===== src/rtl/rx_block_sync.sv =====
// 64B/66B receive block synchronizer: hunts for sync-header alignment via gearbox
// slips, tracks block lock with windowed bad-header counting, registers the RX stream.
module rx_block_sync #(
  parameter int unsigned LOCK_CNT  = 64,
  parameter int unsigned BAD_WIN   = 64,
  parameter int unsigned BAD_MAX   = 16,
  parameter int unsigned SLIP_WAIT = 32
) (
  input  logic        i_clk,
  input  logic        i_rst,
  input  logic [63:0] i_rx_data,
  input  logic        i_rx_valid,
  input  logic [1:0]  i_rx_header,
  input  logic        i_rx_header_valid,
  output logic        o_rx_slipbit,
  output logic        o_block_lock,
  output logic [63:0] o_rx_data,
  output logic [1:0]  o_rx_header,
  output logic        o_rx_valid,
  output logic        o_rx_header_valid,
  output logic [15:0] o_bad_cnt
);

  localparam int unsigned GW = $clog2(LOCK_CNT + 1);
  localparam int unsigned WW = $clog2(BAD_WIN + 1);
  localparam int unsigned BW = $clog2(BAD_MAX + 1);
  localparam int unsigned TW = (SLIP_WAIT > 1) ? $clog2(SLIP_WAIT) : 1;

  localparam logic [GW-1:0] GOOD_LAST = GW'(LOCK_CNT - 1);
  localparam logic [WW-1:0] WIN_END   = WW'(BAD_WIN);
  localparam logic [BW-1:0] BAD_LIMIT = BW'(BAD_MAX);
  localparam logic [TW-1:0] WAIT_LAST = TW'(SLIP_WAIT - 1);

  typedef enum logic [1:0] {HUNT, SLIP, WAIT, LOCK} state_e;

  state_e      state_q, state_d;
  logic [GW-1:0] good_cnt_q, good_cnt_d;
  logic [TW-1:0] wait_cnt_q, wait_cnt_d;
  logic [WW-1:0] win_cnt_q, win_cnt_d;
  logic [BW-1:0] bad_win_q, bad_win_d;
  logic [15:0]   bad_cnt_q, bad_cnt_d;
  logic [63:0]   data_q, data_d;
  logic [1:0]    header_q, header_d;
  logic          valid_q, valid_d;
  logic          hvalid_q, hvalid_d;

  logic          hdr_good;
  logic [WW-1:0] win_inc;
  logic [BW-1:0] bad_inc;

  assign hdr_good = i_rx_header[1] ^ i_rx_header[0];

  always_ff @(posedge i_clk or posedge i_rst) begin
    if (i_rst) begin
      state_q    <= HUNT;
      good_cnt_q <= '0;
      wait_cnt_q <= '0;
      win_cnt_q  <= '0;
      bad_win_q  <= '0;
      bad_cnt_q  <= '0;
      data_q     <= '0;
      header_q   <= '0;
      valid_q    <= 1'b0;
      hvalid_q   <= 1'b0;
    end else begin
      state_q    <= state_d;
      good_cnt_q <= good_cnt_d;
      wait_cnt_q <= wait_cnt_d;
      win_cnt_q  <= win_cnt_d;
      bad_win_q  <= bad_win_d;
      bad_cnt_q  <= bad_cnt_d;
      data_q     <= data_d;
      header_q   <= header_d;
      valid_q    <= valid_d;
      hvalid_q   <= hvalid_d;
    end
  end

  always_comb begin
    state_d    = state_q;
    good_cnt_d = good_cnt_q;
    wait_cnt_d = '0;
    win_cnt_d  = win_cnt_q;
    bad_win_d  = bad_win_q;
    bad_cnt_d  = bad_cnt_q;
    win_inc    = win_cnt_q + WW'(1);
    bad_inc    = hdr_good ? bad_win_q : bad_win_q + BW'(1);

    unique case (state_q)
      HUNT: begin
        if (i_rx_header_valid) begin
          if (!hdr_good) begin
            state_d    = SLIP;
            good_cnt_d = '0;
          end else if (good_cnt_q == GOOD_LAST) begin
            state_d    = LOCK;
            good_cnt_d = '0;
          end else begin
            good_cnt_d = good_cnt_q + GW'(1);
          end
        end
      end
      SLIP: state_d = WAIT;
      WAIT: begin
        if (wait_cnt_q == WAIT_LAST) begin
          state_d    = HUNT;
          good_cnt_d = '0;
        end else begin
          wait_cnt_d = wait_cnt_q + TW'(1);
        end
      end
      LOCK: begin
        if (i_rx_header_valid) begin
          if (!hdr_good && bad_cnt_q != '1) begin
            bad_cnt_d = bad_cnt_q + 16'd1;
          end
          // Threshold test precedes the window-end test so loss of lock wins a tie.
          if (bad_inc == BAD_LIMIT) begin
            state_d   = SLIP;
            win_cnt_d = '0;
            bad_win_d = '0;
          end else if (win_inc == WIN_END) begin
            win_cnt_d = '0;
            bad_win_d = '0;
          end else begin
            win_cnt_d = win_inc;
            bad_win_d = bad_inc;
          end
        end
      end
      default: state_d = HUNT;
    endcase
  end

  always_comb begin
    data_d   = i_rx_data;
    header_d = i_rx_header;
    valid_d  = i_rx_valid & (state_q == LOCK);
    hvalid_d = i_rx_header_valid & (state_q == LOCK);
  end

  always_comb begin
    o_rx_slipbit      = (state_q == SLIP);
    o_block_lock      = (state_q == LOCK);
    o_rx_data         = data_q;
    o_rx_header       = header_q;
    o_rx_valid        = valid_q;
    o_rx_header_valid = hvalid_q;
    o_bad_cnt         = bad_cnt_q;
  end

endmodule


===== config.mk =====
export PLATFORM = ihp-sg13g2
export DESIGN_NAME = rx_block_sync
export DESIGN_NICKNAME = d
export VERILOG_FILES = /design/src/rtl/rx_block_sync.sv
export SDC_FILE = /design/constraint.sdc
export NUM_CORES = 1
export LEC_CHECK = 0
export BUFFER_PORTS_ARGS = -buffer_cell sg13g2_buf_2
export CORE_ASPECT_RATIO = 0.6
export CORE_UTILIZATION = 40
export CTS_BUF_LIST = sg13g2_buf_16
export CTS_CLUSTER_DIAMETER = 100
export CTS_CLUSTER_SIZE = 7
export DETAILED_ROUTE_END_ITERATION = 10
export HOLD_SLACK_MARGIN = 0.05
export PLACE_DENSITY = 0.78
export SYNTH_ARGS = -nofsm -noshare
export SYNTH_HDL_FRONTEND = slang
export SYNTH_SLANG_ARGS = --single-unit

===== constraint.sdc =====
create_clock -name i_clk -period 3.74 [get_ports i_clk]
set_input_delay 0 -clock i_clk [delete_from_list [all_inputs] [get_ports i_clk]]
set_output_delay 0 -clock i_clk [all_outputs]
set_load 0.02 [all_outputs]

==> metrics, run 1 <==
Avg WL per Cell 32.4 um; GRT Residual Overflow 0; Core ar. between 0.015 and 0.02 mm^2; CP Class flop to flop; clk root buf buf_16; Clock Path Buffers 2; pwr dens 297 mW/mm^2; # Taps 0; Die Ht between 100 and 150 um; Slew @ Worst Pin just over 0.5 ns; Max Fclk ~700 MHz; hold depth 3; most frequent cells after synthesis 110 x dfrbpq_1, 28 x nand3_1, 25 x nand2_1; CTS sink count 110; worst clock skew roughly 0.011 ns; Pre-antenna DRT Iters 4; top-count cell post-synth dfrbpq_1; failing checks fanout limit; crit-path max cell delay 0.25 ns; Worst Hold Class input pin to flop; largest net degree at the start of global routing 17; Hold EP o_rx_header_valid; total vias in the final route 3411; first-pass GRT wire length 28.0 mm; Rows 27; Worst R2R Path Depth 6; CTS resizes 0; First DRT Iteration DRCs between 200 and 300; Mapped Cells 318; RSZ-0062 raised after global routing false; Rel. slew slack 79.4%; antenna diode count 0; Yosys cell types 25; HP Start i_rx_header_valid; FILL cells 785; register area ~0.0054 mm^2; Synth Warn # 1; Data arrival, critical path 1.48 ns; most area-consuming cells after synthesis dfrbpq_1 73%, nand3_1 3.4%, nand2_1 2.5%; dpl hpwl 12.3 mm; Bufs and invs on worst path 2; CTS buffer count 17; Crit path max-delay family compound AO/OA/AOI/OAI gates; area grow syn2layout 46.3%; share of layout cells above drive strength 1 30.0%; total track usage about 8.6%; leakage ~550 nW; chip width 210 um; area of the multi-input gates ~0.0019 mm^2; vias in the first global route 3607; fin util 60.5%; status finished, violations left; pins over their fanout limit 1; final worst path period need between 1 and 1.5 ns; Final Cycle Share 37.1%; ANT nets after route 0; CP Max Fanout 8; reg2reg setup slack 2.35 ns; share of the synthesized area in the top cell type between 70% and 80%; max_cap viols 0; Final setup viols 0; I/O Pins 156; Starting Density 41.4%; IO Port Bufs 155; Main synth FF type dfrbpq_1; worst endpoint required time 3.83 ns; post-synthesis register bit count 110; Worst setup EP type flop; Worst path slowest cell dfrbpq_1; Final Slew Violations 0; crit path cell chain nand3_1 > inv_1 > buf_1 > o21ai_1 > o21ai_1 > a21o_1; mapped cell area between 0.007 and 0.008 mm^2; Post-Syn Area per Cell roughly 23 um^2; sequential share of the synthesized area 73.0%; Clk Latency, worst-skew pair 0.22 ns; # DRC 0; total stage count of the critical path 6; Clock transition at path regs approximately 0.03 ns; Sum Neg Setup Slack 0 ns; DR vias/cell 5.91; Worst setup SP type flop; syn nets about 390; die area between 0.02 and 0.03 mm^2; initial antenna violation count 0; Routed WL 18.7 mm; Fin. Hold Viols 0; H-Tree Depth 4; CP dominant cell by count o21ai_1; gpl congestion a little over 0.6; Final nets 647; VDD IR-drop max about 0.0027 V; largest area contributor in the netlist dfrbpq_1; r2r startpoint state_q[1]; CTS tree done; r2r endpoint bad_win_q[0]
==> placed cells by master, fill, tap and decap left out, types with 2 or more instances in the layout <==
cell type,netlist,layout
a21o_1,8,8
a21oi_1,15,15
and2_1,5,5
and4_1,3,3
buf_1,8,26
buf_16,0,17
buf_2,0,155
dfrbpq_1,110,110
dlygate4sd3_1,0,67
inv_1,15,17
mux2_1,8,8
nand2_1,25,25
nand2b_1,4,4
nand3_1,28,28
nand3b_1,2,2
nand4_1,15,15
nor2_1,17,17
nor2b_1,4,4
nor3_1,13,13
nor4_1,3,3
o21ai_1,17,17
or2_1,2,2
xnor2_1,5,5
xor2_1,7,7
==> tightest hold or removal path: stages <==
cell	delay, ns
buf_2	0.07
nand3_1	0.11
inv_1	0.09
==> kinds of logic (layout without fill, tap and decap cells) <==
| family | count (synthesis) | after routing | synth area share (%) |
|---|---|---|---|
| flip-flops | 110 | 110 | 73.0 |
| AO/OA/AOI/OAI | 42 | 42 | 5.65 |
| multiplexers | 8 | 8 | 1.97 |
| buffers and inverters | 23 | 282 | 1.89 |
| XOR/XNOR | 12 | 12 | 2.36 |
| AND/OR/NAND/NOR | 123 | 123 | 15.1 |
==> registers in the layout (all words and copies together) (netlist names) <==
signal	flops
o_rx_data	64
o_bad_cnt	16
good_cnt_q	7
win_cnt_q	7
bad_win_q	5
wait_cnt_q	5
o_rx_header	2
state_q	2
o_rx_header_valid	1
o_rx_valid	1
==> through the flow <==
stage          instance area, um^2  worst slack (ns)  power [mW]  cells  hold slack [ns]
2_1_floorplan                 7380              1.64        2.03    318           0.0322
6_report                     10800              2.35        3.21    577            0.110
3_5_place_dp                  8920              2.35        2.17    491           0.0912
3_3_place_gp                  8920              2.43        2.15    491           0.0909
5_1_grt                      10800              2.21        3.30    577            0.124
4_1_cts                      10800              2.36        3.20    577           0.0938
==> power by group <==
part	switching (mW)	total (mW)	internal (mW)
clock network	0.340	0.998	0.658
registers	0.0827	1.82	1.74
logic	0.209	0.385	0.176
==> area by class of cell <==
cell class                 count  share of cell area [%]
clock buffer                  17                    7.15
clock inverter                 2                   0.101
inverter                      15                   0.757
timing repair buffer         248                    24.9
sequential                   110                    49.9
multi-input combinational    185                    17.1
==> timing repair <==
action / in CTS / in global routing
hold endpoints to repair: 67 / 0
setup buffers: 0 / 0
hold buffers: 67 / 0
==> layer usage <==
metal / up-vias / GRT usage [%] / routed length [um] / part of all wire, %
Metal5: - / 0 / 0 / 0
Metal4: 0 / 0.123 / 296 / 1.6
Metal3: 66 / 14.3 / 9080 / 49
Metal2: 1633 / 20.7 / 9290 / 50
Metal1: 1712 / - / - / -
==> worst max-delay path by stage <==
stage / startpoint / end / slack, ns
after CTS: state_q[1] / bad_win_q[0] / 2.36
after global placement: i_rst / o_rx_data[11] / 2.43
after detailed placement: i_rst / o_rx_data[11] / 2.35
after global routing: state_q[1] / bad_win_q[0] / 2.21
after floorplan: i_rst / bad_win_q[0] / 1.64
final: state_q[1] / bad_win_q[0] / 2.35
Note: power is estimated with default switching activity, not from simulation.
==> run 2: changes to the inputs <==
--- a/config.mk
+++ b/config.mk
@@ -5,6 +5,7 @@
 export SDC_FILE = /design/constraint.sdc
 export NUM_CORES = 1
 export LEC_CHECK = 0
+export ABC_AREA = 1
 export BUFFER_PORTS_ARGS = -buffer_cell sg13g2_buf_2
 export CORE_ASPECT_RATIO = 0.6
 export CORE_UTILIZATION = 40
@@ -13,7 +14,7 @@
 export CTS_CLUSTER_SIZE = 7
 export DETAILED_ROUTE_END_ITERATION = 10
 export HOLD_SLACK_MARGIN = 0.05
-export PLACE_DENSITY = 0.78
+export PLACE_DENSITY = 0.79
 export SYNTH_ARGS = -nofsm -noshare
 export SYNTH_HDL_FRONTEND = slang
 export SYNTH_SLANG_ARGS = --single-unit
==> constraint.sdc (replaced) <==
create_clock -name i_clk -period 1.4 [get_ports i_clk]
set_input_delay 0 -clock i_clk [delete_from_list [all_inputs] [get_ports i_clk]]
set_output_delay 0 -clock i_clk [all_outputs]
set_load 0.02 [all_outputs]
==> run 2 against run 1 <==
Against the previous run:
- the flow finishes with violations (fanout limit, setup timing)
- flip-flop and latch count stayed put
- clock skew is 0.0036 ns higher
- synthesized cell count is 3.1% higher
==> metrics, run 2 <==
largest area contributor in the netlist dfrbpq_1; r2r startpoint o_bad_cnt[1]; clk root buf buf_16; Worst Hold Class input pin to flop; most area-consuming cells after synthesis dfrbpq_1 74%, nand3_1 4.6%, nand2_1 3.8%; Die Ht 139 um (-0.61%); CTS buffer count 17 (unchanged); Rel. slew slack 91.0% (+12 points); I/O Pins 156 (unchanged); Crit path max-delay family simple AND/OR/NAND/NOR gates; vias in the first global route 3650 (+1.2%); max_cap viols 0 (unchanged); sequential share of the synthesized area 74.2% (+1.2 points); Core ar. 0.0177 mm^2 (-0.82%); Clk Latency, worst-skew pair 0.22 ns (about the same); area grow syn2layout 52.7%; most frequent cells after synthesis 110 x dfrbpq_1, 38 x nand2_1, 37 x nand3_1; Mapped Cells 328 (+3.1%); Pre-antenna DRT Iters 4 (unchanged); share of layout cells above drive strength 1 31.2% (+1.2 points); DR vias/cell 5.40 (-8.7%); Main synth FF type dfrbpq_1; ANT nets after route 0 (unchanged); IO Port Bufs 155 (unchanged); gpl congestion 0.623 (+0.11%); Final Cycle Share 105% (+68 points); share of the synthesized area in the top cell type 74.2% (+1.2 points); CTS sink count 110 (unchanged); Final setup viols 14 (+14); most frequent cells in the layout 163 x buf_2, 106 x dfrbpq_1, 67 x dlygate4sd3_1; crit-path max cell delay 0.19 ns (-0.06 ns); crit path cell chain nand2_2 > nor3_2 > nand4_1 > buf_2 > nor3_2 > nand4_1 > buf_2 > nor3_2 > nand3_1 > buf_2 > buf_1 > nand3_1 > nand2_1; Final nets 698 (+7.9%); Rows 27 (unchanged); Tot Pwr 8.73 mW (+170%); syn nets 398 (+2.6%); status finished, violations left; Worst setup SP type flop; Slew @ Worst Pin 0.226 ns (-0.290 ns); die area 0.0291 mm^2 (-1.3%); Synth Warn # 1 (unchanged); total vias in the final route 3461 (+1.5%); First DRT Iteration DRCs 183 (-32%); Routed WL 19.2 mm (+3.1%); Clock Path Buffers 2 (unchanged); pwr dens 788 mW/mm^2 (+170%); Final Non-Filler Cells 641 (+11%); first-pass GRT wire length 28.4 mm (+1.5%); Final Slew Violations 0 (unchanged); most common cell after layout, fill and taps aside buf_2; # Taps 0 (unchanged); reg2reg setup slack -0.08 ns (-2.43 ns); mapped cell area 0.00726 mm^2 (-1.6%); Avg WL per Cell 30.0 um (-7.2%); chip width 209 um (-0.68%); leakage 522 nW (-5.9%); Max Fclk 678 MHz (-5.9%); HP Start i_rx_header_valid; # DRC 0 (unchanged); RSZ-0062 raised after global routing true; Data arrival, critical path 1.58 ns (+0.10 ns); H-Tree Depth 4 (unchanged); total track usage 8.88% (+0.28 points); fin util 62.7% (+2.1 points); Starting Density 41.0% (-0.33 points); final worst path period need 1.48 ns (+0.0866 ns); Bufs and invs on worst path 4 (+2); initial antenna violation count 0 (unchanged); largest net degree at the start of global routing 17 (unchanged); Worst setup EP type flop; Yosys cell types 24 (-4.0%); Fin. Hold Viols 0 (unchanged); setup ws final -0.0753 ns (-2.43 ns); CTS tree done; CP Max Fanout 5 (-3); GRT Residual Overflow 0 (unchanged); VDD IR-drop max 0.0188 V (+610%); Critical Path Source o_bad_cnt[1]; dpl hpwl 12.9 mm (+5.1%); worst endpoint required time 1.51 ns (-2.32 ns); failing checks fanout limit, setup timing; pins over their fanout limit 1 (unchanged); placed cell count 527 (+7.3%); antenna diode count 0 (unchanged); Clock transition at path regs 0.03 ns (about the same); top-count cell post-synth dfrbpq_1; Post-Syn Area per Cell 22.1 um^2 (-4.6%); Worst path slowest cell dfrbpq_2; worst clock skew 0.0150 ns (+0.00364 ns); CP Class flop to flop; max reg flops 64 (unchanged); post-synthesis register bit count 110 (unchanged)
[run 2: changes by cell type in the layout (fill, tap and decap cells not counted), sizes merged, moves of 8 or more]
cell   before  now
nand3      28   37
buf       198  236
nand4      15    4
nor2       17   35
a21o        8    0
inv        17   48
mux2        8    0
nand2      25   40
[run 2: layout make-up]
type	count	area [um^2]
multi-input cells	180	1640
flip-flops and latches	110	5400
clock inverters	15	81.6
clock buffers	17	771
repair buffers	286	3010
fillers	797	6600
inverters	33	185
[run 2: final timing paths]
path | end | cells past startpoint
setup / recovery | o_bad_cnt[13] | 13
hold / removal | good_cnt_q[0] | 5
setup reg to reg | o_bad_cnt[13] | 13
hold reg to reg | wait_cnt_q[0] | 1
max in group asynchronous | o_bad_cnt[0] | 4
min in group asynchronous | o_rx_data[44] | 3
[run 2: timing repair]
| item | 4_1_cts | 5_1_grt |
|---|---|---|
| setup endpoints to repair | 14 | 17 |
| hold endpoints to repair | 67 | 0 |
| gates resized for setup | 3 | 4 |
| hold buffers | 67 | 0 |
| pin swaps | 6 | 7 |
| setup buffers | 8 | 9 |
[run 2: metal layers]
layer | GRT usage, % | vias to the layer above | wire [um]
Metal4 | 0.0620 | 0 | 343
Metal1 | - | 1772 | -
Metal3 | 15.2 | 50 | 9360
Metal2 | 20.9 | 1639 | 9540
Metal5 | 0 | - | 0
[run 2: per-stage QoR]
stage	TNS [ns]	cell area, um^2	hold slack (ns)	worst slack [ns]
3_3_place_gp	0	9000	0.0915	0.0134
4_1_cts	-0.726	11000	0.0937	-0.0693
6_report	-0.422	11100	0.109	-0.0753
5_1_grt	-1.92	11100	0.108	-0.164
2_1_floorplan	-3.54	7270	0.0322	-0.264
3_5_place_dp	-1.31	9000	0.0915	-0.136
[run 2: kinds of logic after synthesis]
group	synth area share, %
AOI/OAI and AO/OA	3.82
xor gates and xnor gates	2.60
buffers and inverters	3.45
DFF	74.2
and+or+nand+nor	15.9
[run 2: power breakdown]
part	switching (mW)	internal (mW)
Combinational	0.659	0.524
Clock	0.938	1.79
Sequential	0.137	4.69
[run 2: worst reg2reg max path: stages, from the launching register on]
cell,delay [ns]
dfrbpq_2,0.19
nand2_2,0.06
nor3_2,0.09
nand4_1,0.10
buf_2,0.11
nor3_2,0.08
nand4_1,0.14
buf_2,0.12
nor3_2,0.08
nand3_1,0.13
buf_2,0.13
buf_1,0.08
nand3_1,0.04
nand2_1,0.04
==> run 3: changes to the inputs <==
--- a/config.mk
+++ b/config.mk
@@ -6,15 +6,15 @@
 export NUM_CORES = 1
 export LEC_CHECK = 0
 export ABC_AREA = 1
-export BUFFER_PORTS_ARGS = -buffer_cell sg13g2_buf_2
 export CORE_ASPECT_RATIO = 0.6
 export CORE_UTILIZATION = 40
 export CTS_BUF_LIST = sg13g2_buf_16
 export CTS_CLUSTER_DIAMETER = 100
 export CTS_CLUSTER_SIZE = 7
 export DETAILED_ROUTE_END_ITERATION = 10
+export DONT_BUFFER_PORTS = 1
 export HOLD_SLACK_MARGIN = 0.05
-export PLACE_DENSITY = 0.79
+export PLACE_DENSITY = 0.69
 export SYNTH_ARGS = -nofsm -noshare
 export SYNTH_HDL_FRONTEND = slang
 export SYNTH_SLANG_ARGS = --single-unit
==> run 3 against run 2 <==
Against the previous run:
- the run still ends with fanout limit, setup timing unresolved
- worst setup slack got worse by 0.024 ns
- combinational power shrank 25%
- register-to-register slack got worse by 0.02 ns
- critical path depth is 2 higher
- die area did not move
- maximum frequency down 1.6%
- via count is 19% lower
- clock skew down 0.0020 ns
- total power decreased by 2.6%
- wire length down 16%
- global-route usage is 1.4 points lower
- largest power group unchanged
==> metrics, run 3 (same netlist as run 2, synthesis figures left out) <==
Worst setup SP type flop; max_cap viols 0 (unchanged); status finished, violations left; setup ws final -0.0995 ns (-0.0243 ns); area grow syn2layout 34.2%; Final setup viols 14 (unchanged); placed cell count 375 (-29%); CP dominant cell by count buf_1; Core ar. 0.0177 mm^2 (unchanged); pins over their fanout limit 1 (unchanged); Rows 27 (unchanged); IO Port Bufs 0 (-100%); Max Fclk 667 MHz (-1.6%); gpl congestion 0.678 (+8.9%); most common cell after layout, fill and taps aside dfrbpq_1; Worst setup EP type flop; Rel. slew slack 90.9% (about the same); # DRC 0 (unchanged); Clock transition at path regs 0.03 ns (about the same); Fin. Hold Viols 0 (unchanged); die area 0.0291 mm^2 (unchanged); CTS tree done; antenna diode count 0 (unchanged); area of the multi-input gates 0.00165 mm^2 (+0.66%); register area 0.00540 mm^2 (unchanged); Sum Neg Setup Slack -0.507 ns (-0.0843 ns); chip width 209 um (unchanged); # Taps 0 (unchanged); pwr dens 873 mW/mm^2 (+11%); Worst Hold Class input pin to flop; crit path cell chain nand2_2 > nor3_2 > buf_1 > buf_1 > buf_1 > buf_1 > buf_1 > buf_1 > buf_1 > buf_1 > buf_1 > nand3_1 > xnor2_1 > nand3_1 > nand2_1; Pre-antenna DRT Iters 4 (unchanged); I/O Pins 156 (unchanged); crit-path max cell delay 0.18 ns (about the same); GRT Residual Overflow 0 (unchanged); Worst path slowest cell dfrbpq_2; CTS buffer count 17 (unchanged); Final Non-Filler Cells 490 (-24%); Tot Pwr 8.50 mW (-2.6%); CP Class flop to flop; worst clock skew 0.0131 ns (-0.00197 ns); failing checks fanout limit, setup timing; fin util 55.1% (-7.6 points); Routed WL 16.1 mm (-16%); leakage 582 nW (+11%); share of layout cells above drive strength 1 8.37% (-23 points); Final nets 547 (-22%); CP Max Fanout 4 (-1); worst endpoint required time 1.49 ns (-0.02 ns); Clk Latency, worst-skew pair 0.22 ns (about the same); clk root buf buf_16; vias in the first global route 2955 (-19%); Avg WL per Cell 32.8 um (+9.3%); Slew @ Worst Pin 0.227 ns (+0.00135 ns); final worst path period need 1.50 ns (+0.0243 ns); total vias in the final route 2807 (-19%); Data arrival, critical path 1.59 ns (about the same); First DRT Iteration DRCs 163 (-11%); RSZ-0062 raised after global routing true; ANT nets after route 0 (unchanged); FILL cells 873 (+9.5%); Starting Density 41.0% (unchanged); H-Tree Depth 4 (unchanged); CTS sink count 110 (unchanged); most frequent cells in the layout 106 x dfrbpq_1, 69 x dlygate4sd3_1, 59 x buf_1; total track usage 7.51% (-1.4 points); largest net degree at the start of global routing 17 (unchanged); DR vias/cell 5.73 (+6.1%); first-pass GRT wire length 23.8 mm (-16%); dpl hpwl 11.2 mm (-13%); max reg flops 64 (unchanged); VDD IR-drop max 0.0153 V (-19%); Clock Path Buffers 2 (unchanged); worst hold slack 0.104 ns (-0.00493 ns); Die Ht 139 um (unchanged); initial antenna violation count 0 (unchanged); Final Slew Violations 0 (unchanged); Final Cycle Share 107% (+1.7 points)
==> run 3: timing repair <==
| action | in CTS | in global routing |
|---|---|---|
| setup endpoints to repair | 14 | 21 |
| gates resized for setup | 1 | 4 |
| setup buffers | 14 | 0 |
| hold buffers | 69 | 0 |
| endpoints found under the hold margin | 73 | 0 |
| pin swaps | 3 | 1 |
==> run 3: path summary, 6_finish.rpt <==
check	end	start	slack, ns	depth (start not counted)
max	o_bad_cnt[6]	o_bad_cnt[1]	-0.1	15
min	state_q[1]	i_rx_header_valid	0.10	5
max reg2reg	o_bad_cnt[6]	o_bad_cnt[1]	-0.1	15
min reg2reg	wait_cnt_q[0]	wait_cnt_q[0]	0.27	1
max in group asynchronous	o_rx_data[34]	i_rst	0.41	5
min in group asynchronous	wait_cnt_q[2]	i_rst	0.39	2
==> run 3: power breakdown <==
part           switching, mW  internal (mW)
Combinational          0.505          0.378
Clock                  0.930           1.79
Sequential             0.214           4.69
==> run 3: layout make-up <==
type	instances	area share [%]
clock buffer	17	7.92
clock inverter	15	0.838
inverter	33	1.88
sequential	110	55.4
multi-input combinational	180	16.9
timing repair buffer	135	17.0
==> run 3: critical path: cells and delay by family (launching register included) <==
kind                   cells  cell delay (ns)
AND/OR/NAND/NOR            5             0.41
buffers and inverters      9             0.67
flip-flops                 1             0.18
XOR/XNOR                   1             0.11
==> run 3: routing by layer <==
layer / vias to the layer above / track usage [%] / routed length [um]
Metal1: 1470 / - / -
Metal2: 1312 / 16.9 / 7640
Metal3: 25 / 13.5 / 8270
Metal4: 0 / 0 / 172
Metal5: - / 0 / 0
==> run 3: metrics by stage <==
step	cell area, um^2	setup WS (ns)
6_report	9740	-0.0995
5_1_grt	9740	-0.275
4_1_cts	9720	-0.0637
3_5_place_dp	7620	-0.0766
3_3_place_gp	7620	0.00854
2_1_floorplan	7270	-0.264
